Note: the PDK is modified. The flow below ran on ASAP7 with modified .lib files, in which the cells' delays, pin capacitances and power were randomly rescaled. The results are therefore not those of the original ASAP7. The other PDK files (.lef, .gds, wire RC) are unchanged.

File: src/rtl/dm_arb_pkg.sv
// Shared types and defaults for the data-memory arbiter.
package dm_arb_pkg;

    typedef enum logic [1:0] {
        IDLE,
        OWN0,
        OWN1
    } state_t;

    localparam int BURST_DEF = 4;

endpackage

File: src/rtl/dm_arb_grant.sv
// Combinational grant decision and next-state for the data-memory arbiter.
module dm_arb_grant
    import dm_arb_pkg::*;
#(
    parameter int BURST = BURST_DEF,
    localparam int CW = $clog2(BURST + 1)
) (
    input  state_t          state,
    input  logic [CW-1:0]   cnt,
    input  logic            rr_ptr,
    input  logic            v0,
    input  logic            v1,
    output logic            gnt_vld,
    output logic            gnt,
    output state_t          nxt_state,
    output logic [CW-1:0]   nxt_cnt,
    output logic            nxt_rr
);

    localparam logic [CW-1:0] CMAX = CW'(BURST);

    logic own0, own1, idle;
    logic keep0, keep1, take0, take1;

    assign own0  = (state == OWN0);
    assign own1  = (state == OWN1);
    assign idle  = (state == IDLE);
    assign keep0 = own0 & v0 & ((cnt < CMAX) | ~v1);
    assign keep1 = own1 & v1 & ((cnt < CMAX) | ~v0);
    assign take1 = own0 & v1 & ~keep0;
    assign take0 = own1 & v0 & ~keep1;

    always_comb begin
        gnt_vld = 1'b0;
        gnt     = 1'b0;
        unique case (1'b1)
            keep0:             begin gnt_vld = 1'b1; gnt = 1'b0;   end
            keep1:             begin gnt_vld = 1'b1; gnt = 1'b1;   end
            take1:             begin gnt_vld = 1'b1; gnt = 1'b1;   end
            take0:             begin gnt_vld = 1'b1; gnt = 1'b0;   end
            idle & v0 & v1:    begin gnt_vld = 1'b1; gnt = rr_ptr; end
            idle & v0 & ~v1:   begin gnt_vld = 1'b1; gnt = 1'b0;   end
            idle & ~v0 & v1:   begin gnt_vld = 1'b1; gnt = 1'b1;   end
            default: ;
        endcase
    end

    // Beat count saturates so a lone owner can stream indefinitely.
    always_comb begin
        nxt_state = IDLE;
        nxt_cnt   = '0;
        nxt_rr    = rr_ptr;
        if (gnt_vld) begin
            nxt_state = gnt ? OWN1 : OWN0;
            nxt_rr    = ~gnt;
            if (state == nxt_state)
                nxt_cnt = (cnt < CMAX) ? cnt + 1'b1 : CMAX;
            else
                nxt_cnt = CW'(1);
        end
    end

endmodule

File: src/rtl/dm_arbiter.sv
// Two-port round-robin arbiter in front of the single-ported data memory.
module dm_arbiter
    import dm_arb_pkg::*;
#(
    parameter int BURST = BURST_DEF,
    parameter int AW = 32,
    parameter int DW = 32
) (
    input  logic          clk,
    input  logic          reset,
    input  logic          req0_valid,
    input  logic          req0_we,
    input  logic [AW-1:0] req0_addr,
    input  logic [DW-1:0] req0_wdata,
    input  logic [31:0]   req0_pc,
    output logic          req0_ready,
    output logic          req0_rvalid,
    output logic [DW-1:0] req0_rdata,
    input  logic          req1_valid,
    input  logic          req1_we,
    input  logic [AW-1:0] req1_addr,
    input  logic [DW-1:0] req1_wdata,
    input  logic [31:0]   req1_pc,
    output logic          req1_ready,
    output logic          req1_rvalid,
    output logic [DW-1:0] req1_rdata,
    output logic [AW-1:0] mem_addr,
    output logic [DW-1:0] mem_wdata,
    output logic          mem_we,
    output logic [31:0]   mem_pc,
    input  logic [DW-1:0] mem_rdata
);

    localparam int CW = $clog2(BURST + 1);

    state_t        state, nxt_state;
    logic [CW-1:0] cnt, nxt_cnt;
    logic          rr_ptr, nxt_rr;
    logic          gnt_vld, gnt;
    logic          v0, v1;
    logic          ld0, ld1;

    // Masking the valids keeps the memory quiet while reset is held.
    assign v0 = req0_valid & ~reset;
    assign v1 = req1_valid & ~reset;

    dm_arb_grant #(.BURST(BURST)) u_grant (
        .state     (state),
        .cnt       (cnt),
        .rr_ptr    (rr_ptr),
        .v0        (v0),
        .v1        (v1),
        .gnt_vld   (gnt_vld),
        .gnt       (gnt),
        .nxt_state (nxt_state),
        .nxt_cnt   (nxt_cnt),
        .nxt_rr    (nxt_rr)
    );

    assign req0_ready = gnt_vld & ~gnt;
    assign req1_ready = gnt_vld & gnt;
    assign ld0 = req0_ready & ~req0_we;
    assign ld1 = req1_ready & ~req1_we;

    always_comb begin
        mem_addr  = '0;
        mem_wdata = '0;
        mem_we    = 1'b0;
        mem_pc    = '0;
        if (req0_ready) begin
            mem_addr  = req0_addr;
            mem_wdata = req0_wdata;
            mem_we    = req0_we;
            mem_pc    = req0_pc;
        end else if (req1_ready) begin
            mem_addr  = req1_addr;
            mem_wdata = req1_wdata;
            mem_we    = req1_we;
            mem_pc    = req1_pc;
        end
    end

    always_ff @(posedge clk or posedge reset) begin
        if (reset) begin
            state       <= IDLE;
            cnt         <= '0;
            rr_ptr      <= 1'b0;
            req0_rvalid <= 1'b0;
            req1_rvalid <= 1'b0;
            req0_rdata  <= '0;
            req1_rdata  <= '0;
        end else begin
            state       <= nxt_state;
            cnt         <= nxt_cnt;
            rr_ptr      <= nxt_rr;
            req0_rvalid <= ld0;
            req1_rvalid <= ld1;
            if (ld0)
                req0_rdata <= mem_rdata;
            if (ld1)
                req1_rdata <= mem_rdata;
        end
    end

endmodule

File: config.mk
export PLATFORM = asap7
export DESIGN_NAME = dm_arbiter
export DESIGN_NICKNAME = d
export VERILOG_FILES = /design/src/rtl/dm_arb_pkg.sv /design/src/rtl/dm_arb_grant.sv /design/src/rtl/dm_arbiter.sv
export SDC_FILE = /design/constraint.sdc
export NUM_CORES = 1
export LEC_CHECK = 0
export BUFFER_PORTS_ARGS = -buffer_cell BUFx2_ASAP7_75t_R
export CAP_MARGIN = 20
export CORE_MARGIN = 1
export CORE_UTILIZATION = 43
export CORNER = WC
export CTS_CLUSTER_DIAMETER = 10
export DETAILED_ROUTE_END_ITERATION = 8
export PLACE_DENSITY = 0.9
export SYNTH_ARGS = -nofsm -noshare
export SYNTH_HDL_FRONTEND = slang
export SYNTH_SLANG_ARGS = --single-unit
export WC_NLDM_LIB_FILES = /design/modified/asap7sc7p5t_AO_RVT_SS_nldm_211120.lib /design/modified/asap7sc7p5t_INVBUF_RVT_SS_nldm_220122.lib /design/modified/asap7sc7p5t_OA_RVT_SS_nldm_211120.lib /design/modified/asap7sc7p5t_SIMPLE_RVT_SS_nldm_211120.lib /design/modified/asap7sc7p5t_SEQ_RVT_SS_nldm_220123.lib
File: constraint.sdc
# times in ps, capacitances in fF
create_clock -name clk -period 1560 [get_ports clk]
set_input_delay 234 -clock clk [delete_from_list [all_inputs] [get_ports clk]]
set_output_delay 234 -clock clk [all_outputs]
set_load 2 [all_outputs]
File: asap7_excerpts/config.mk
# Excerpt of asap7/config.mk
# The design's config.mk overrides what is set with ?=.
export DONT_USE_CELLS          = *x1p*_ASAP7* *xp*_ASAP7*
export DONT_USE_CELLS          += SDF* ICG*
export PLACE_DENSITY ?= 0.60
export MIN_ROUTING_LAYER       ?= M2
export MIN_CLK_ROUTING_LAYER   ?= M4
export MAX_ROUTING_LAYER       ?= M7
File: asap7_excerpts/tech.lef
# Excerpt of asap7/lef/asap7_tech_1x_201209.lef
LAYER M2
  TYPE ROUTING ;
  DIRECTION HORIZONTAL ;
  WIDTH 0.018 ;
  PITCH 0.045 0.036 ;
END M2
LAYER M3
  TYPE ROUTING ;
  DIRECTION VERTICAL ;
  PITCH 0.036 ;
  WIDTH 0.018 ;
END M3
LAYER M4
  TYPE ROUTING ;
  DIRECTION HORIZONTAL ;
  PITCH 0.048 ;
  WIDTH 0.024 ;
END M4
LAYER M5
  TYPE ROUTING ;
  DIRECTION VERTICAL ;
  PITCH 0.048 ;
  WIDTH 0.024 ;
END M5
LAYER M6
  TYPE ROUTING ;
  DIRECTION HORIZONTAL ;
  PITCH 0.064 ;
  WIDTH 0.032 ;
END M6
LAYER M7
  TYPE ROUTING ;
  DIRECTION VERTICAL ;
  PITCH 0.064 ;
  WIDTH 0.032 ;
  TYPE ROUTING ;
  DIRECTION VERTICAL ;
END M7
# Excerpt of asap7/lef/asap7sc7p5t_28_R_1x_220121a.lef
SITE asap7sc7p5t
  CLASS CORE ;
  SIZE 0.054 BY 0.270 ;
END asap7sc7p5t
File: asap7_excerpts/setRC.tcl
# Excerpt of asap7/setRC.tcl
# Resistance in kohm and capacitance in fF, per um of wire. Final timing uses extracted values instead.
set_layer_rc -layer M2 -resistance 4.62311E-02 -capacitance 1.84542E-01
set_layer_rc -layer M3 -resistance 3.63251E-02 -capacitance 1.53955E-01
set_layer_rc -layer M4 -resistance 2.03083E-02 -capacitance 1.89434E-01
set_layer_rc -layer M5 -resistance 1.93005E-02 -capacitance 1.71593E-01
set_layer_rc -layer M6 -resistance 1.18619E-02 -capacitance 1.76146E-01
set_layer_rc -layer M7 -resistance 1.25311E-02 -capacitance 1.47030E-01
set_wire_rc -signal -resistance 3.23151E-02 -capacitance 1.73323E-01
set_wire_rc -clock -resistance 5.13971E-02 -capacitance 1.44549E-01
File: asap7_excerpts/modified/cells.lib
/* modified .lib: these are not the original PDK's values */
/* An excerpt, not the whole library; the values are the modified ones that the flow read. It holds,
   for a selection of cell families, the type with the most total area after synthesis of run 1. It
   also covers part of the worst setup path after layout of run 1. Delay tables are given for some
   arcs of that path, cut to the rows and columns near its slews and loads. Of an arc's conditions,
   only those that set its delay on the path are kept. Further tables are examples, with their first
   few index points only. All files have the units and conditions of the first. Everything else is
   left out. */
/* /design/modified/asap7sc7p5t_AO_RVT_SS_nldm_211120.lib (modified) */
library (asap7sc7p5t_AO_RVT_SS_nldm_211120) {
  delay_model : table_lookup;
  capacitive_load_unit (1,ff);
  leakage_power_unit : "1pW";
  time_unit : "1ps";
  voltage_unit : "1V";
  nom_voltage : 0.63;
  lu_table_template (delay_template_7x7_x1) {
    variable_1 : input_net_transition;
    variable_2 : total_output_net_capacitance;
  }
  power_lut_template (power_template_7x7_x1) {
    variable_1 : input_transition_time;
    variable_2 : total_output_net_capacitance;
  }
  cell (AO21x1_ASAP7_75t_R) {
    area : 0.08748;
    leakage_power () {
      value : 4052.75;
    }
    pin (Y) {
      direction : output;
      function : "(A1 * A2) + (B)";
      max_capacitance : 46.08;
      internal_power () {
        related_pin : "B";
        when : "(!A1 * !A2)";
        rise_power (power_template_7x7_x1) {
          index_1 ("5, 10, 20");
          index_2 ("0.72, 1.44, 2.88");
          values ( \
            "0.0627512, 0.0648098, 0.066383", \
            "0.0609335, 0.0630717, 0.0647936", \
            "0.0575915, 0.0594834, 0.0616256" \
          );
        }
      }
    }
    pin (A1) {
      direction : input;
      capacitance : 0.581392;
    }
    pin (A2) {
      direction : input;
      capacitance : 0.596925;
    }
    pin (B) {
      direction : input;
      capacitance : 0.597929;
    }
  }
  cell (AOI21x1_ASAP7_75t_R) {
    area : 0.11664;
    pin (Y) {
      direction : output;
      function : "(!A1 * !B) + (!A2 * !B)";
      max_capacitance : 23.04;
      timing () {
        related_pin : "B";
        timing_sense : negative_unate;
        timing_type : combinational;
        when : "(A1 * !A2)";
        cell_fall (delay_template_7x7_x1) {
          index_1 ("40, 80, 160");
          index_2 ("5.76, 11.52");
          values ( \
            "58.0225, 87.4888", \
            "78.4448, 109.223", \
            "108.387, 149.473" \
          );
        }
      }
    }
    pin (A1) {
      direction : input;
      capacitance : 1.16328;
    }
    pin (A2) {
      direction : input;
      capacitance : 1.00045;
    }
    pin (B) {
      direction : input;
      capacitance : 1.20498;
    }
  }
}
/* /design/modified/asap7sc7p5t_INVBUF_RVT_SS_nldm_220122.lib (modified) */
library (asap7sc7p5t_INVBUF_RVT_SS_nldm_211120) {
  lu_table_template (delay_template_7x7_x1) {
    variable_1 : input_net_transition;
    variable_2 : total_output_net_capacitance;
  }
  cell (BUFx2_ASAP7_75t_R) {
    area : 0.0729;
    leakage_power () {
      value : 2583.68;
    }
    pin (Y) {
      direction : output;
      function : "A";
      max_capacitance : 92.16;
      timing () {
        related_pin : "A";
        timing_sense : positive_unate;
        timing_type : combinational;
        cell_rise (delay_template_7x7_x1) {
          index_1 ("20, 40, 80");
          index_2 ("1.44, 2.88");
          values ( \
            "49.629, 58.3829", \
            "60.9253, 69.7132", \
            "77.8432, 86.8786" \
          );
        }
      }
    }
    pin (A) {
      direction : input;
      capacitance : 0.501435;
    }
  }
  cell (INVx1_ASAP7_75t_R) {
    area : 0.04374;
    leakage_power () {
      value : 1089.02;
    }
    pin (Y) {
      direction : output;
      function : "!A";
      max_capacitance : 46.08;
    }
    pin (A) {
      direction : input;
      capacitance : 0.630855;
    }
  }
  cell (INVx8_ASAP7_75t_R) {
    area : 0.1458;
    pin (Y) {
      direction : output;
      function : "!A";
      max_capacitance : 368.64;
      timing () {
        related_pin : "A";
        timing_sense : negative_unate;
        timing_type : combinational;
        cell_rise (delay_template_7x7_x1) {
          index_1 ("80, 160, 320");
          index_2 ("46.08, 92.16");
          values ( \
            "107.314, 163.827", \
            "145.855, 210.374", \
            "196.346, 285.935" \
          );
        }
      }
    }
    pin (A) {
      direction : input;
      capacitance : 4.65854;
    }
  }
}
/* /design/modified/asap7sc7p5t_OA_RVT_SS_nldm_211120.lib (modified) */
library (asap7sc7p5t_OA_RVT_SS_nldm_211120) {
  lu_table_template (delay_template_7x7_x1) {
    variable_1 : input_net_transition;
    variable_2 : total_output_net_capacitance;
  }
  cell (OA21x2_ASAP7_75t_R) {
    area : 0.10206;
    leakage_power () {
      value : 6139.37;
    }
    pin (Y) {
      direction : output;
      function : "(A1 * B) + (A2 * B)";
      max_capacitance : 92.16;
      timing () {
        related_pin : "A1";
        timing_sense : positive_unate;
        timing_type : combinational;
        cell_rise (delay_template_7x7_x1) {
          index_1 ("5, 10, 20");
          index_2 ("1.44, 2.88, 5.76");
          values ( \
            "41.3703, 49.3193, 63.1934", \
            "43.4679, 51.4279, 65.3065", \
            "48.1976, 56.1196, 70.0088" \
          );
        }
      }
    }
    pin (A1) {
      direction : input;
      capacitance : 0.538655;
    }
    pin (A2) {
      direction : input;
      capacitance : 0.57007;
    }
    pin (B) {
      direction : input;
      capacitance : 0.558188;
    }
  }
}
/* /design/modified/asap7sc7p5t_SIMPLE_RVT_SS_nldm_211120.lib (modified) */
library (asap7sc7p5t_SIMPLE_RVT_SS_nldm_211120) {
  lu_table_template (delay_template_7x7_x1) {
    variable_1 : input_net_transition;
    variable_2 : total_output_net_capacitance;
  }
  power_lut_template (power_template_7x7_x1) {
    variable_1 : input_transition_time;
    variable_2 : total_output_net_capacitance;
  }
  cell (AND3x1_ASAP7_75t_R) {
    area : 0.08748;
    leakage_power () {
      value : 2804.51;
    }
    pin (Y) {
      direction : output;
      function : "(A * B * C)";
      max_capacitance : 46.08;
      internal_power () {
        related_pin : "C";
        rise_power (power_template_7x7_x1) {
          index_1 ("5, 10");
          index_2 ("0.72, 1.44");
          values ( \
            "0.0775402, 0.0804216", \
            "0.0756897, 0.0785071" \
          );
        }
      }
    }
    pin (A) {
      direction : input;
      capacitance : 0.565128;
    }
    pin (B) {
      direction : input;
      capacitance : 0.526467;
    }
    pin (C) {
      direction : input;
      capacitance : 0.525653;
    }
  }
  cell (AND5x2_ASAP7_75t_R) {
    area : 0.2916;
    pin (Y) {
      direction : output;
      function : "(A * B * C * D * E)";
      max_capacitance : 368.64;
      timing () {
        related_pin : "E";
        timing_sense : positive_unate;
        timing_type : combinational;
        cell_rise (delay_template_7x7_x1) {
          index_1 ("80, 160");
          index_2 ("5.76, 11.52");
          values ( \
            "105.768, 130.906", \
            "116.479, 141.95" \
          );
        }
      }
    }
    pin (A) {
      direction : input;
      capacitance : 0.958738;
    }
    pin (B) {
      direction : input;
      capacitance : 0.911656;
    }
    pin (C) {
      direction : input;
      capacitance : 0.939684;
    }
    pin (D) {
      direction : input;
      capacitance : 0.908445;
    }
    pin (E) {
      direction : input;
      capacitance : 0.894112;
    }
  }
  cell (NAND2x1_ASAP7_75t_R) {
    area : 0.08748;
    leakage_power () {
      value : 1478.86;
    }
    pin (Y) {
      direction : output;
      function : "(!A) + (!B)";
      max_capacitance : 46.08;
      timing () {
        related_pin : "A";
        timing_sense : negative_unate;
        timing_type : combinational;
        cell_rise (delay_template_7x7_x1) {
          index_1 ("160, 320");
          index_2 ("0.72, 1.44");
          values ( \
            "100.71, 121.6", \
            "137.809, 165.998" \
          );
        }
      }
    }
    pin (A) {
      direction : input;
      capacitance : 1.02664;
    }
    pin (B) {
      direction : input;
      capacitance : 1.02613;
    }
  }
  cell (NOR2x1_ASAP7_75t_R) {
    area : 0.08748;
    leakage_power () {
      value : 2407.5;
    }
    pin (Y) {
      direction : output;
      function : "(!A * !B)";
      max_capacitance : 46.08;
      timing () {
        related_pin : "A";
        timing_sense : negative_unate;
        timing_type : combinational;
        cell_rise (delay_template_7x7_x1) {
          index_1 ("5, 10");
          index_2 ("0.72, 1.44, 2.88");
          values ( \
            "25.6582, 34.2144, 51.14", \
            "28.6613, 37.281, 54.2761" \
          );
        }
      }
    }
    pin (A) {
      direction : input;
      capacitance : 1.06243;
    }
    pin (B) {
      direction : input;
      capacitance : 1.07989;
    }
  }
  cell (OR2x2_ASAP7_75t_R) {
    area : 0.08748;
    leakage_power () {
      value : 2306.08;
    }
    pin (Y) {
      direction : output;
      function : "(A) + (B)";
      max_capacitance : 92.16;
      timing () {
        related_pin : "A";
        timing_sense : positive_unate;
        timing_type : combinational;
        cell_rise (delay_template_7x7_x1) {
          index_1 ("5, 10, 20");
          index_2 ("1.44, 2.88, 5.76");
          values ( \
            "29.6853, 35.7235, 46.6523", \
            "31.8282, 37.8607, 48.8238", \
            "35.8885, 41.9055, 52.8423" \
          );
        }
      }
    }
    pin (A) {
      direction : input;
      capacitance : 0.510877;
    }
    pin (B) {
      direction : input;
      capacitance : 0.525767;
    }
  }
  cell (TIEHIx1_ASAP7_75t_R) {
    area : 0.04374;
    leakage_power () {
      value : 1.30908;
    }
    pin (H) {
      direction : output;
      function : "1";
    }
  }
  cell (XOR2x2_ASAP7_75t_R) {
    area : 0.16038;
    leakage_power () {
      value : 4147.33;
    }
    pin (Y) {
      direction : output;
      function : "(A * !B) + (!A * B)";
      max_capacitance : 92.16;
      timing () {
        related_pin : "A";
        timing_sense : positive_unate;
        timing_type : combinational;
        when : "!B";
        cell_rise (delay_template_7x7_x1) {
          index_1 ("5, 10, 20");
          index_2 ("1.44, 2.88");
          values ( \
            "40.4958, 47.9808", \
            "42.2814, 49.7504", \
            "45.3574, 52.8261" \
          );
        }
      }
    }
    pin (A) {
      direction : input;
      capacitance : 1.03365;
    }
    pin (B) {
      direction : input;
      capacitance : 1.09941;
    }
  }
}
/* /design/modified/asap7sc7p5t_SEQ_RVT_SS_nldm_220123.lib (modified) */
library (asap7sc7p5t_SEQ_RVT_SS_nldm_220123) {
  lu_table_template (delay_template_7x7) {
    variable_1 : input_net_transition;
    variable_2 : total_output_net_capacitance;
  }
  power_lut_template (passive_power_template_7x1) {
    variable_1 : input_transition_time;
  }
  cell (DFFASRHQNx1_ASAP7_75t_R) {
    area : 0.37908;
    leakage_power () {
      value : 5526.06;
    }
    pin (QN) {
      direction : output;
      function : "IQN";
      max_capacitance : 46.08;
      timing () {
        related_pin : "CLK";
        timing_sense : non_unate;
        timing_type : rising_edge;
        cell_fall (delay_template_7x7) {
          index_1 ("40, 80, 160");
          index_2 ("5.76, 11.52, 23.04");
          values ( \
            "242.274, 300.183, 403.087", \
            "261.875, 319.793, 422.605", \
            "289.599, 347.552, 450.364" \
          );
        }
      }
    }
    pin (CLK) {
      direction : input;
      capacitance : 0.598895;
      internal_power () {
        when : "(!D * !RESETN * !SETN * !QN)";
        rise_power (passive_power_template_7x1) {
          index_1 ("5, 10");
          values ( \
            "0.137974, 0.136952" \
          );
        }
      }
    }
    pin (D) {
      direction : input;
      capacitance : 0.728379;
    }
    pin (RESETN) {
      direction : input;
      capacitance : 0.971554;
    }
    pin (SETN) {
      direction : input;
      capacitance : 1.41645;
    }
    ff (IQN,IQNN) {
      clear : "!SETN";
      clocked_on : "CLK";
      next_state : "!D";
      preset : "!RESETN";
    }
  }
}
Results with the modified .lib:
Yosys cells after proc, flatten, opt, wreduce, memory -nomap -nowiden

Index checks and enable logic that the tools add are counted.

Bits in registers: 72
Input bits: 230
Word-level logic and storage cells: 59

Add/sub/neg operators: 1
$lt $le $gt $ge: 1
Eq/ne operators: 3
Multiplexer cells: 15
Bitwise gates (word level): 29
Reduce and logical (&&, ||, !) cells: 3

Operators with widths:

| kind                | count |
|---|---|
| $mux 32             | 6 |
| $and 1x1->1         | 19 |
| $mux 3              | 3 |
| $not 1->1           | 8 |
| $reduce_or 7->1     | 1 |
| $mux 2              | 2 |
| $add 3x1->3 const B | 1 |
| $lt 3x3->1 const B  | 1 |
| $mux 1              | 3 |
| $reduce_or 3->1     | 1 |
| $eq 2x1->1 const B  | 1 |
| $eq 2x2->1          | 1 |
| $eq 2x2->1 const B  | 1 |
| $logic_not 2->1     | 1 |
| $or 1x1->1          | 2 |
| $pmux 1 s2          | 1 |

Depth between registers and ports, before layout

Gate-level depths: netlist of run 1.

Word-level depth: 13
Gate-level depth with buffers: 8
Depth with buffers taken out: 6

By module

From an unflattened synthesis of run 1, not the netlist that was laid out.

Cells, all modules: 667
Area total of the unflattened synthesis: 77.653 µm²

By module, submodules not included:

| module       | times used | cells each | area an instance (µm²) | sequential area each (µm²) |
|---|---|---|---|---|
| dm_arbiter   | 1          | 630        | 73.542                 | 27.294 |
| dm_arb_grant | 1          | 37         | 4.112                  | 0.000 |

Worst setup path before layout of run 1

No wires, ideal clock.

Path kind: input to output
Start: in reset
End: out mem_addr[24]
Data arrival time: 1122.3 ps
Slack: 203.7 ps
Stages: 7
Path buffers: 2
Path through: INVx2 -> AND5x2 -> AOI21x1 -> BUFx3 -> BUFx2 -> AND3x1 -> AO21x1

Longest elaborated chain between the ends: 12
Elaborated cells between the ends (all ways): 31
Classes of those cells: mux: 4; bitwise: 25; reduce/logical: 2

Ends and longest elaborated chain:

| item                                                                | line                                   | source |
|---|---|---|
| from (decl)                                                         | dm_arbiter.sv:10                       | `input logic reset,` |
| $not 1->1 (*)                                                       | dm_arbiter.sv:44, dm_arbiter.sv:45     |  |
| $and 1x1->1 (on tied branches)                                      | dm_arbiter.sv:45, dm_arbiter.sv:44     |  |
| $not 1->1 (on tied branches)                                        | --                                     |  |
| $or 1x1->1 (on tied branches)                                       | dm_arb_grant.sv:28, dm_arb_grant.sv:29 |  |
| $and 1x1->1 (on tied branches)                                      | dm_arb_grant.sv:28, dm_arb_grant.sv:29 |  |
| $not 1->1 (on tied branches)                                        | dm_arb_grant.sv:30, dm_arb_grant.sv:31 |  |
| $and 1x1->1 (on tied branches)                                      | dm_arb_grant.sv:30, dm_arb_grant.sv:31 |  |
| $reduce_or 3->1 (no source line) or $reduce_or 7->1 (tied branches) | --                                     |  |
| $pmux 1 s2 or $mux 1 (tied branches)                                | dm_arb_grant.sv:36                     | `unique case (1'b1)` |
| $and 1x1->1 or $not 1->1 (tied branches)                            | dm_arbiter.sv:61, dm_arbiter.sv:60     |  |
| $mux 32 or $and 1x1->1 (tied branches)                              | dm_arbiter.sv:75, dm_arbiter.sv:60     |  |
| $mux 32 (*)                                                         | dm_arbiter.sv:70                       | `if (req0_ready) begin` |
| to (decl)                                                           | dm_arbiter.sv:27                       | `output logic [AW-1:0] mem_addr,` |

Mark *: on every way between the ends. The rest lies on a longest branch, timed or not.

Final worst setup path of run 1

Start: reg cnt[2]
End: out mem_we

Longest elaborated chain between the ends: 10
Elaborated cells between the ends (all ways): 18
Classes of those cells: order compare: 1; mux: 4; bitwise: 11; reduce/logical: 2

Ends and longest elaborated chain:

| item                                                                | line                                   | source |
|---|---|---|
| from (decl)                                                         | dm_arbiter.sv:37                       | `logic [CW-1:0] cnt, nxt_cnt;` |
| from (signal assigned)                                              | dm_arbiter.sv:94                       | `cnt <= nxt_cnt;` |
| $lt 3x3->1 (*)                                                      | dm_arb_grant.sv:28, dm_arb_grant.sv:29 |  |
| $or 1x1->1 (on tied branches)                                       | dm_arb_grant.sv:28, dm_arb_grant.sv:29 |  |
| $and 1x1->1 (on tied branches)                                      | dm_arb_grant.sv:28, dm_arb_grant.sv:29 |  |
| $not 1->1 (on tied branches)                                        | dm_arb_grant.sv:30, dm_arb_grant.sv:31 |  |
| $and 1x1->1 (on tied branches)                                      | dm_arb_grant.sv:30, dm_arb_grant.sv:31 |  |
| $reduce_or 3->1 (no source line) or $reduce_or 7->1 (tied branches) | --                                     |  |
| $pmux 1 s2 or $mux 1 (tied branches)                                | dm_arb_grant.sv:36                     |  |
| $and 1x1->1 or $not 1->1 (tied branches)                            | dm_arbiter.sv:61, dm_arbiter.sv:60     |  |
| $mux 1 or $and 1x1->1 (tied branches)                               | dm_arbiter.sv:75, dm_arbiter.sv:60     |  |
| $mux 1 (*)                                                          | dm_arbiter.sv:70                       |  |
| to (decl)                                                           | dm_arbiter.sv:29                       | `output logic mem_we,` |

Marked as above.

Cells and area after synthesis of run 1, for the excerpt's cell types

Cells by type:

| cell type        | count | area of all instances (µm²) |
|---|---|---|
| DFFASRHQNx1      | 72    | 27.294 |
| AO21x1           | 132   | 11.547 |
| AND3x1           | 100   | 8.748 |
| OA21x2           | 67    | 6.838 |
| INVx1            | 75    | 3.280 |
| BUFx2            | 43    | 3.135 |
| OR2x2            | 33    | 2.887 |
| AND5x2           | 1     | 0.292 |
| NAND2x1          | 3     | 0.262 |
| XOR2x2           | 1     | 0.160 |
| AOI21x1          | 1     | 0.117 |
| NOR2x1           | 1     | 0.087 |
| TIEHIx1          | 1     | 0.044 |
| other types (13) | 21    | 2.333 |
| total            | 551   | 67.024 |

Worst setup path after layout of run 1, arc by arc

With extracted wires. A load is pins plus wire; the timer also models wire resistance, so a delay can differ from the table's value at that load.

Path kind: register to output
Clock arrival at the launching flip-flop: 169.0 ps

Arcs:

| cell type   | pins      | edge in and out | wire delay to the input (ps) | input transition (ps) | fanout | load capacitance (fF) | cell delay (ps) |
|---|---|---|---|---|---|---|---|
| DFFASRHQNx1 | CLK to QN | rise to fall    | 0.0                          | 73.4                  | 7      | 6.10                  | 261.5 |
| NAND2x1     | A to Y    | fall to rise    | 1.4                          | 163.5                 | 1      | 1.29                  | 118.2 |
| AND5x2      | E to Y    | rise to rise    | 0.1                          | 128.4                 | 4      | 4.51                  | 106.6 |
| AOI21x1     | B to Y    | rise to fall    | 0.2                          | 59.8                  | 6      | 10.00                 | 89.8 |
| INVx8       | A to Y    | fall to rise    | 1.0                          | 150.3                 | 99     | 73.33                 | 158.5 |
| AO21x1      | B to Y    | rise to rise    | 30.8                         | 292.0                 | 1      | 0.74                  | 86.9 |
| AND2x2      | B to Y    | rise to rise    | 0.1                          | 33.0                  | 1      | 1.00                  | 42.6 |
| BUFx2       | A to Y    | rise to rise    | 0.1                          | 25.7                  | 1      | 2.42                  | 58.6 |

Data arrival time: 1125.9 ps
Data required time: 1326.0 ps
Slack: 200.1 ps

Results with the modified .lib:
==> results of run 1 <==
-- stage by stage --
step                      instance area, µm²   power, W  worst slack (ps)  instances
final                                    101   0.000152               200       1084
after global routing                     101   0.000158               150       1084
after CTS                                101   0.000152               208       1084
after detailed placement                99.0   0.000120               309       1068
after global placement                  98.6   0.000119               316       1065
after floorplan                         70.1  0.0000876               204        622
-- registers in the layout, indices dropped and copies added (netlist names) --
signal and flops:
cnt 3, req0_rdata 32, req0_rvalid 1, req1_rdata 32, req1_rvalid 1, rr_ptr 1, state 2
-- per-layer routing --
metal	share of wire	vias up	global-route usage	wire length, µm
M7	0	-	0	0
M6	0	0	0	0
M5	0.12	4	0.104	310
M4	0.19	268	0.108	495
M3	0.40	793	0.240	1030
M2	0.28	3685	0.273	729
M1	-	2649	-	-
-- worst max-delay path, delay by kind of cell, from the launching register on --
kind | cells | cell delay [ps]
AO/OA/AOI/OAI | 2 | 177
buffers and inverters | 2 | 217
AND/OR/NAND/NOR | 3 | 267
flip-flops | 1 | 261
-- area by class of cell --
cell class,count,area (µm²),share of cell area
Multi-Input combinational cell,352,32.5,0.321
Inverter,77,3.57,0.0353
Clock inverter,7,1.17,0.0115
Sequential cell,72,27.3,0.270
Tie cell,72,3.15,0.0311
Tap cell,90,2.62,0.0260
Clock buffer,9,0.919,0.00908
Timing Repair Buffer,405,29.9,0.296
-- kinds of logic after synthesis --
kind of cell    after synthesis  share of synthesized area
flops                        72                      0.407
xor+xnor                      1                    0.00239
other cells                   1                   0.000653
simple gates                146                      0.195
compound gates              205                      0.287
buf+inv                     126                      0.108
-- worst min-delay path by stage --
stage / start / end / slack (ps) / cells after the start
2_1_floorplan: cnt[1]$_DFF_PP0_ / cnt[2]$_DFF_PP0_ / 189 / 2
3_3_place_gp: req1_rdata[27]$_DFFE_PP0P_ / req1_rdata[27]$_DFFE_PP0P_ / 183 / 2
3_5_place_dp: req1_rdata[26]$_DFFE_PP0P_ / req1_rdata[26]$_DFFE_PP0P_ / 183 / 2
4_1_cts: mem_rdata[25] / req0_rdata[25]$_DFFE_PP0P_ / 78 / 2
5_1_grt: mem_rdata[25] / req0_rdata[25]$_DFFE_PP0P_ / 70 / 2
6_report: mem_rdata[18] / req0_rdata[18]$_DFFE_PP0P_ / 82 / 2
-- cells in the mapped netlist --
library cell,n
AOI22x1,1
XOR2x2,1
OR2x2,33
NOR2x1,1
INVx2,1
AO211x2,1
BUFx6f,2
AND3x1,100
OAI21x1,2
AND2x2,5
OA21x2,67
AOI21x1,1
NAND2x1,3
BUFx2,43
NAND2x2,1
BUFx4f,1
AND4x1,1
DFFASRHQNx1,72
OR5x1,1
AO21x1,132
OA211x2,1
AND5x2,1
BUFx3,3
INVx3,1
TIEHIx1,1
INVx1,75
-- power by group --
part / internal (W) / total (W) / switching [W]
Combinational: 0.0000384 / 0.0000810 / 0.0000410
Sequential: 0.0000346 / 0.0000383 / 0.00000347
Clock: 0.0000114 / 0.0000326 / 0.0000212
-- placed cells by master (no fill, tap or decap), drive strengths merged --
master	count
OA211	1
XOR2	1
AND5	1
AOI22	1
OA21	67
INV	82
AND4	1
AO211	1
CKINVDC	2
DFFASRHQN	72
OAI21	2
AND3	100
NAND2	4
OR5	1
OR2	33
AND2	5
AOI21	1
NOR2	1
TIEHI	72
BUF	414
AO21	132
==> impl_results.rst, run 1 <==
.. list-table::
   :header-rows: 1

   * - Metric
     - Value
   * - Summed negative setup slack over all endpoints
     - 0 ps
   * - Sinks on Clock Net
     - 72
   * - Worst-skew pair later-pin latency
     - 170 ps
   * - Peak fanout along the critical path
     - 99
   * - Run status
     - finished, final reports clean
   * - Final setup violation count
     - 0
   * - Antenna diode count
     - 0
   * - Arrival time of the worst setup path
     - 1126 ps
   * - Post-synthesis cell count
     - 551
   * - Number of global-route vias before repair
     - 6882
   * - Number of antenna-violating nets in the routed design
     - 0
   * - HP Class
     - in -> reg
   * - Clock tree buffer depth
     - 2
   * - Setup repair after global routing missed its margin
     - false
   * - Initial standard-cell utilization of the core
     - 0.444
   * - Wire length after detailed routing
     - 2560 µm
   * - Leakage power figure
     - 1860 nW
   * - Remaining design rule violation count
     - 0
   * - Max stage delay on crit path
     - 261 ps
   * - Cell taking the most area after synthesis
     - DFFASRHQNx1
   * - Synthesis-to-layout area growth
     - 50.9%
   * - Die area
     - 210 µm²
   * - Final core occ
     - 0.670
   * - Top cells by area, synth
     - DFFASRHQNx1 (41%), AO21x1 (17%), AND3x1 (13%)
   * - Overall die width
     - 14.5 µm
   * - Number of gates given a new drive strength after cts
     - 0
   * - Pin slew with the least headroom to its limit
     - 307 ps
   * - Fraction of synthesized cell area taken by the top area cell type
     - 0.407
   * - Pin count of the biggest net entering global routing
     - 100
   * - Part of the cycle the worst path needs
     - 0.872
   * - YS warnings
     - 1
   * - Mean routed wirelength per cell
     - 2.36 µm
   * - Final HPWL from detailed placement
     - 2110 µm
   * - Max VDD drop
     - 0.000536 V
   * - H-Tree Level Count
     - 3
   * - Kind of end point of the critical path
     - output pin
   * - Setup slack, reg-to-reg
     - 566 ps
   * - Relative max-transition margin
     - 0.0410
   * - Worst setup path startpoint
     - cnt[2]$_DFF_PP0_
   * - WHS
     - 81.6 ps
   * - Number of different library cells in the post-synthesis netlist
     - 26
   * - Number of iterations in the first detailed-routing pass
     - 4
   * - First-pass GRT wire length
     - 3730 µm
   * - Clock tree from TritonCTS
     - done
   * - Maximum achievable frequency
     - 735 MHz
   * - Drt first-iter violations
     - 207
   * - Critical path endpoint
     - mem_we
   * - Mean Syn Cell Area
     - 0.122 µm²
   * - Floorplan row count
     - 45
   * - Post-CTS Hold Buffers
     - 0
   * - Number of nets in the layout
     - 1219
   * - Total I/O pin count
     - 395
   * - Maximum capacitance violations
     - 0
   * - Sequential element share of the synthesized area
     - 0.407
   * - Number of failing hold endpoints at the final stage
     - 0
   * - Launching point of the worst reg2reg path
     - cnt[2]$_DFF_PP0_
   * - Worst Setup Start Kind
     - flip-flop
   * - Area of the placeable core
     - 151 µm²
   * - Critical path data required time
     - 1326 ps
   * - Synthesis-stage register bit count
     - 72
   * - Die H
     - 14.5 µm
   * - Time the final worst path needs with I/O delays and setup
     - 1360 ps
   * - Clock transition at path regs
     - 82 ps
   * - Clock skew after layout
     - 11.9 ps
   * - Critical-path top delay cell
     - DFFASRHQNx1
   * - Worst setup path class
     - reg -> out
   * - Total of fill cells in the finished design
     - 862
   * - Series of cell instances along the critical path
     - NAND2x1 -> AND5x2 -> AOI21x1 -> INVx8 -> AO21x1 -> AND2x2 -> BUFx2
   * - Number of port buffers
     - 394
   * - Final RePlAce weighted congestion
     - 0.686
   * - Final-report max-slew violation count
     - 0
   * - Worst R2R End
     - req1_rdata[23]$_DFFE_PP0P_
   * - Global-route total usage across every layer
     - 0.144
   * - TritonCTS buffer count
     - 9
   * - Share of cells above drive strength 1
     - 0.537
   * - Via density per instance
     - 6.83
   * - Worst R2R Path Depth
     - 6
   * - Pwr Density
     - 1500 nW/µm²
   * - Total number of vias
     - 7399
   * - Buffer count from post-CTS setup fixing
     - 0
   * - Cell at the root of the clock tree
     - BUFx4
   * - Netlist Area Pre-Place
     - 67.0 µm²
   * - Residual overflow from global routing
     - 0
Note: power is estimated with default switching activity, not from simulation.
==> run 2, diff against run 1 <==
--- a/config.mk
+++ b/config.mk
@@ -17,3 +17,4 @@
 export SYNTH_HDL_FRONTEND = slang
 export SYNTH_SLANG_ARGS = --single-unit
+export TNS_END_PERCENT = 1
 export WC_NLDM_LIB_FILES = /design/modified/asap7sc7p5t_AO_RVT_SS_nldm_211120.lib /design/modified/asap7sc7p5t_INVBUF_RVT_SS_nldm_220122.lib /design/modified/asap7sc7p5t_OA_RVT_SS_nldm_211120.lib /design/modified/asap7sc7p5t_SIMPLE_RVT_SS_nldm_211120.lib /design/modified/asap7sc7p5t_SEQ_RVT_SS_nldm_220123.lib
==> constraint.sdc (replaced) <==
# times in ps, capacitances in fF
create_clock -name clk -period 1560 [get_ports clk]
set_input_delay 78 -clock clk [delete_from_list [all_inputs] [get_ports clk]]
set_output_delay 78 -clock clk [all_outputs]
set_load 2 [all_outputs]
Results with the modified .lib:
==> impl_results.rst, run 2 (synthesis results as in run 1) <==
.. list-table::
   :header-rows: 1

   * - Metric
     - Value
   * - Via density per instance
     - 6.81
   * - Cell at the root of the clock tree
     - BUFx4
   * - Commonest non-fill, non-tap cells in the layout
     - BUFx2 (482), AO21x1 (132), AND3x1 (100)
   * - Arrival time of the worst setup path
     - 1257 ps
   * - Critical path data required time
     - 1482 ps
   * - Clock transition at path regs
     - 72 ps
   * - H-Tree Level Count
     - 3
   * - Kind of end point of the critical path
     - output pin
   * - Number of global-route vias before repair
     - 7405
   * - HP Class
     - in -> reg
   * - Antenna diode count
     - 0
   * - Final setup violation count
     - 0
   * - Drt first-iter violations
     - 125
   * - Peak fanout along the critical path
     - 66
   * - Time the final worst path needs with I/O delays and setup
     - 1335 ps
   * - Clock tree from TritonCTS
     - done
   * - Mean routed wirelength per cell
     - 2.37 µm
   * - Leakage power figure
     - 1950 nW
   * - Pin slew with the least headroom to its limit
     - 301 ps
   * - Wire length after detailed routing
     - 2760 µm
   * - Worst setup path class
     - reg -> out
   * - Die area
     - 210 µm²
   * - Total number of vias
     - 7947
   * - Number of failing hold endpoints at the final stage
     - 0
   * - Pwr Density
     - 1450 nW/µm²
   * - Setup slack, reg-to-reg
     - 575 ps
   * - Maximum capacitance violations
     - 0
   * - Remaining design rule violation count
     - 0
   * - Number of port buffers
     - 394
   * - M2 routed wirelength after detailed routing
     - 706 µm
   * - Share of cells above drive strength 1
     - 0.573
   * - Area post-placement
     - 98.6 µm²
   * - Part of the cycle the worst path needs
     - 0.856
   * - Setup repair after global routing missed its margin
     - false
   * - Clock skew after layout
     - 11.8 ps
   * - Floorplan row count
     - 45
   * - Relative max-transition margin
     - 0.0607
   * - Sinks on Clock Net
     - 72
   * - Highest metal layer used by the detailed router
     - M7
   * - Area of the placeable core
     - 151 µm²
   * - Final RePlAce weighted congestion
     - 0.692
   * - Commonest non-fill, non-tap cell in the layout
     - BUFx2
   * - First-pass GRT wire length
     - 3920 µm
   * - Worst Setup Start Kind
     - flip-flop
   * - Final core occ
     - 0.707
   * - Number of nets in the layout
     - 1302
   * - Pin count of the biggest net entering global routing
     - 100
   * - Global-route total usage across every layer
     - 0.151
   * - Clock tree buffer depth
     - 2
   * - Residual overflow from global routing
     - 0
   * - Overall die width
     - 14.5 µm
   * - Number of iterations in the first detailed-routing pass
     - 4
   * - Summed negative setup slack over all endpoints
     - 0 ps
   * - M4 Wirelength
     - 565 µm
   * - Final HPWL from detailed placement
     - 2090 µm
   * - Registers with the most flip-flops
     - req0_rdata: 32 flops, req1_rdata: 32 flops, cnt: 3 flops
   * - Worst-skew pair later-pin latency
     - 169 ps
   * - Run status
     - finished, final reports clean
   * - Die H
     - 14.5 µm
   * - Total I/O pin count
     - 395
   * - Synthesis-to-layout area growth
     - 59.1%
   * - Final instance area
     - 107 µm²
   * - Number of antenna-violating nets in the routed design
     - 0
   * - WL M3
     - 1180 µm
   * - Final-report max-slew violation count
     - 0
   * - Max VDD drop
     - 0.000553 V
   * - Initial standard-cell utilization of the core
     - 0.444
   * - TritonCTS buffer count
     - 9
   * - Maximum achievable frequency
     - 749 MHz
==> run 2: cell types whose count changed in the layout (fill, tap and decap cells not counted), sizes merged <==
cell	before	now
INV	82	83
BUF	414	497
CKINVDC	2	1
==> run 2: timing repair <==
action	CTS	global route
gates resized for setup	0	0
hold endpoints to repair	106	18
setup buffers	0	0
hold buffers	68	18
==> run 2: critical path: stages, from the launching register on <==
cell and delay (ps):
DFFASRHQNx1 249, NAND2x1 66, AND5x2 91, AOI21x1 61, BUFx3 164, BUFx5 220, AND3x1 85, AO21x1 50
BUFx2 73
==> run 2: power by group <==
group          switching [W]  internal [W]  leakage (nW)
Clock              0.0000203     0.0000110          36.9
Combinational      0.0000426     0.0000405          1660
Sequential        0.00000362     0.0000346           257
Total              0.0000666     0.0000860          1950
==> run 2: worst paths after layout <==
| path | startpoint | endpoint | depth (start not counted) |
|---|---|---|---|
| setup / recovery | cnt[2]$_DFF_PP0_ | mem_pc[4] | 8 |
| hold / removal | mem_rdata[0] | req1_rdata[0]$_DFFE_PP0P_ | 4 |
| setup reg to reg | state[0]$_DFF_PP0_ | req0_rdata[14]$_DFFE_PP0P_ | 6 |
| hold reg to reg | req1_rdata[24]$_DFFE_PP0P_ | req1_rdata[24]$_DFFE_PP0P_ | 2 |
| max in group asynchronous | reset | req1_rdata[23]$_DFFE_PP0P_ | 5 |
| min in group asynchronous | reset | req0_rdata[5]$_DFFE_PP0P_ | 4 |
==> run 2: per-stage QoR <==
step,std cells,total power (W),setup WS [ps],hold slack (ps)
detailed placement,1065,0.000119,454,142
finish,1167,0.000154,225,9.13
CTS,1149,0.000153,239,0.0401
global route,1167,0.000160,192,-0.0794
global placement,1065,0.000118,470,142
floorplan,622,0.0000876,516,94.5
==> run 2: metal layers <==
layer	GRT usage	vias up
M7	0	-
M6	0	2
M5	0.0961	4
M4	0.114	262
M3	0.269	960
M2	0.274	3904
M1	-	2815
==> run 2: area by class of cell <==
class / count / area (µm²)
clock buffer: 9 / 0.919
sequential: 72 / 27.3
clock inverter: 7 / 0.860
timing repair buffer: 488 / 35.8
inverter: 77 / 3.57
tap: 90 / 2.62
tie: 72 / 3.15
fill: 686 / 44.2
multi-input combinational: 352 / 32.5
==> run 3, diff against run 2 <==
Settings changed: CORE_UTILIZATION 43 to 44, CTS_BUF_LIST set to BUFx8_ASAP7_75t_R, PLACE_DENSITY 0.9 to 0.92, TNS_END_PERCENT 1 to 50.
Results with the modified .lib:
==> impl_results.rst, run 3 (synthesis results as in run 1) <==
.. list-table::
   :header-rows: 1

   * - Metric
     - Value
   * - Run status
     - finished, final reports clean
   * - Final worst-path setup slack
     - 210 ps
   * - Registers with the most flip-flops
     - req0_rdata: 32 flops, req1_rdata: 32 flops, cnt: 3 flops
   * - Max VDD drop
     - 0.000616 V
   * - Drt first-iter violations
     - 208
   * - Summed negative setup slack over all endpoints
     - 0 ps
   * - Leakage power figure
     - 1900 nW
   * - Clock transition at path regs
     - 47 ps
   * - Sinks on Clock Net
     - 72
   * - Global-route total usage across every layer
     - 0.146
   * - Total of fill cells in the finished design
     - 731
   * - Area taken by flip-flops and latches
     - 27.3 µm²
   * - Total area of multi-input combinational cells
     - 32.5 µm²
   * - Antenna diode count
     - 0
   * - TritonCTS buffer count
     - 9
   * - Clock tree from TritonCTS
     - done
   * - Number of global-route vias before repair
     - 7067
   * - Pin slew with the least headroom to its limit
     - 281 ps
   * - Cell at the root of the clock tree
     - BUFx8
   * - Overall die width
     - 14.3 µm
   * - Share of cells above drive strength 1
     - 0.551
   * - HP Class
     - in -> reg
   * - Residual overflow from global routing
     - 0
   * - Clock skew after layout
     - 7.84 ps
   * - Post-CTS Hold Buffers
     - 33
   * - Mean routed wirelength per cell
     - 2.30 µm
   * - Time the final worst path needs with I/O delays and setup
     - 1350 ps
   * - Worst Setup Start Kind
     - flip-flop
   * - Final core occ
     - 0.690
   * - Peak fanout along the critical path
     - 70
   * - Final RePlAce weighted congestion
     - 0.671
   * - Relative max-transition margin
     - 0.121
   * - Number of failing hold endpoints at the final stage
     - 0
   * - Final setup violation count
     - 0
   * - H-Tree Level Count
     - 3
   * - Clock tree buffer depth
     - 2
   * - Number of nets in the layout
     - 1250
   * - Pwr Density
     - 1540 nW/µm²
   * - Buffer count from post-CTS setup fixing
     - 0
   * - Die H
     - 14.3 µm
   * - Busiest grt layer
     - M2
   * - Die area
     - 206 µm²
   * - Kind of end point of the critical path
     - output pin
   * - Maximum capacitance violations
     - 0
   * - Number of antenna-violating nets in the routed design
     - 0
   * - Remaining design rule violation count
     - 0
   * - Via density per instance
     - 6.71
   * - Worst-skew pair later-pin latency
     - 136 ps
   * - Commonest non-fill, non-tap cells in the layout
     - BUFx2 (431), AO21x1 (132), AND3x1 (100)
   * - Setup repair after global routing missed its margin
     - false
   * - Arrival time of the worst setup path
     - 1272 ps
   * - Total I/O pin count
     - 395
   * - Initial standard-cell utilization of the core
     - 0.448
   * - Pin count of the biggest net entering global routing
     - 79
   * - Area of the placeable core
     - 150 µm²
   * - M3 GRT Util
     - 0.262
   * - Worst setup path class
     - reg -> out
   * - Maximum achievable frequency
     - 741 MHz
   * - Synthesis-to-layout area growth
     - 53.9%
   * - Number of iterations in the first detailed-routing pass
     - 4
   * - Wire length after detailed routing
     - 2570 µm
   * - Final HPWL from detailed placement
     - 2010 µm
   * - M4 Use GR
     - 0.104
   * - Post-placement worst setup slack
     - 404 ps
   * - Part of the cycle the worst path needs
     - 0.865
   * - Floorplan row count
     - 45
   * - Commonest non-fill, non-tap cell in the layout
     - BUFx2
   * - Setup slack, reg-to-reg
     - 394 ps
   * - Critical path data required time
     - 1482 ps
   * - Number of port buffers
     - 394
   * - Global-route track usage on M2
     - 0.272
   * - Total number of vias
     - 7482
   * - Number of gates given a new drive strength after cts
     - 0
   * - First-pass GRT wire length
     - 3770 µm
   * - Final-report max-slew violation count
     - 0
run 3: cell types whose count changed in the layout (fill, tap and decap cells not counted):
cell / before / now
BUFx8: 0 / 9
INVx2: 1 / 3
CKINVDCx5p33: 1 / 0
BUFx5: 2 / 1
BUFx4: 9 / 0
INVx5: 2 / 1
BUFx2: 482 / 431
run 3: critical path: stages (launching register included):
cell and delay [ps]:
DFFASRHQNx1 235, NAND2x1 66, AND5x2 90, AOI21x1 85
BUFx5 202, BUFx3 218, AND3x1 87, AO21x1 45
BUFx2 66
run 3: per-layer routing:
| layer | vias to the layer above | wire length, µm |
|---|---|---|
| M3 | 834 | 1090 |
| M4 | 253 | 495 |
| M7 | - | 0 |
| M6 | 0 | 0 |
| M1 | 2711 | - |
| M5 | 4 | 268 |
| M2 | 3680 | 706 |
run 3: path summary, 6_finish.rpt:
kind	startpoint	to	cells after the start
max in group asynchronous	reset	req1_rdata[29]$_DFFE_PP0P_	4
worst min register to register	req1_rdata[23]$_DFFE_PP0P_	req1_rdata[23]$_DFFE_PP0P_	2
worst max register to register	cnt[2]$_DFF_PP0_	req0_rdata[0]$_DFFE_PP0P_	7
min in group asynchronous	reset	cnt[1]$_DFF_PP0_	3
worst min-delay path	mem_rdata[31]	req0_rdata[31]$_DFFE_PP0P_	3
worst max-delay path	cnt[2]$_DFF_PP0_	mem_pc[29]	8
run 3: area by class of cell:
cell class / instances / share of cell area
repair buffers: 436 / 0.310
multi-input cells: 352 / 0.315
inverters: 77 / 0.0346
clock inverters: 7 / 0.00537
tie cells: 72 / 0.0305
clock buffers: 9 / 0.0153
well taps: 90 / 0.0254
flip-flops and latches: 72 / 0.265
run 3: power breakdown:
part           total (W)  switching (W)  internal, W
Clock          0.0000379      0.0000199    0.0000179
Combinational  0.0000822      0.0000416    0.0000390
Sequential     0.0000384     0.00000361    0.0000346
Total           0.000159      0.0000651    0.0000915
run 3: through the flow:
| stage | total power, W | instances | area (µm²) | hold WS [ps] |
|---|---|---|---|---|
| final | 0.000159 | 1115 | 103 | 29.5 |
| after global placement | 0.000118 | 1066 | 98.6 | 143 |
| after CTS | 0.000157 | 1115 | 103 | 27.4 |
| after global routing | 0.000164 | 1115 | 103 | 22.2 |
| after floorplan | 0.0000876 | 622 | 70.1 | 94.5 |
| after detailed placement | 0.000119 | 1066 | 98.6 | 142 |
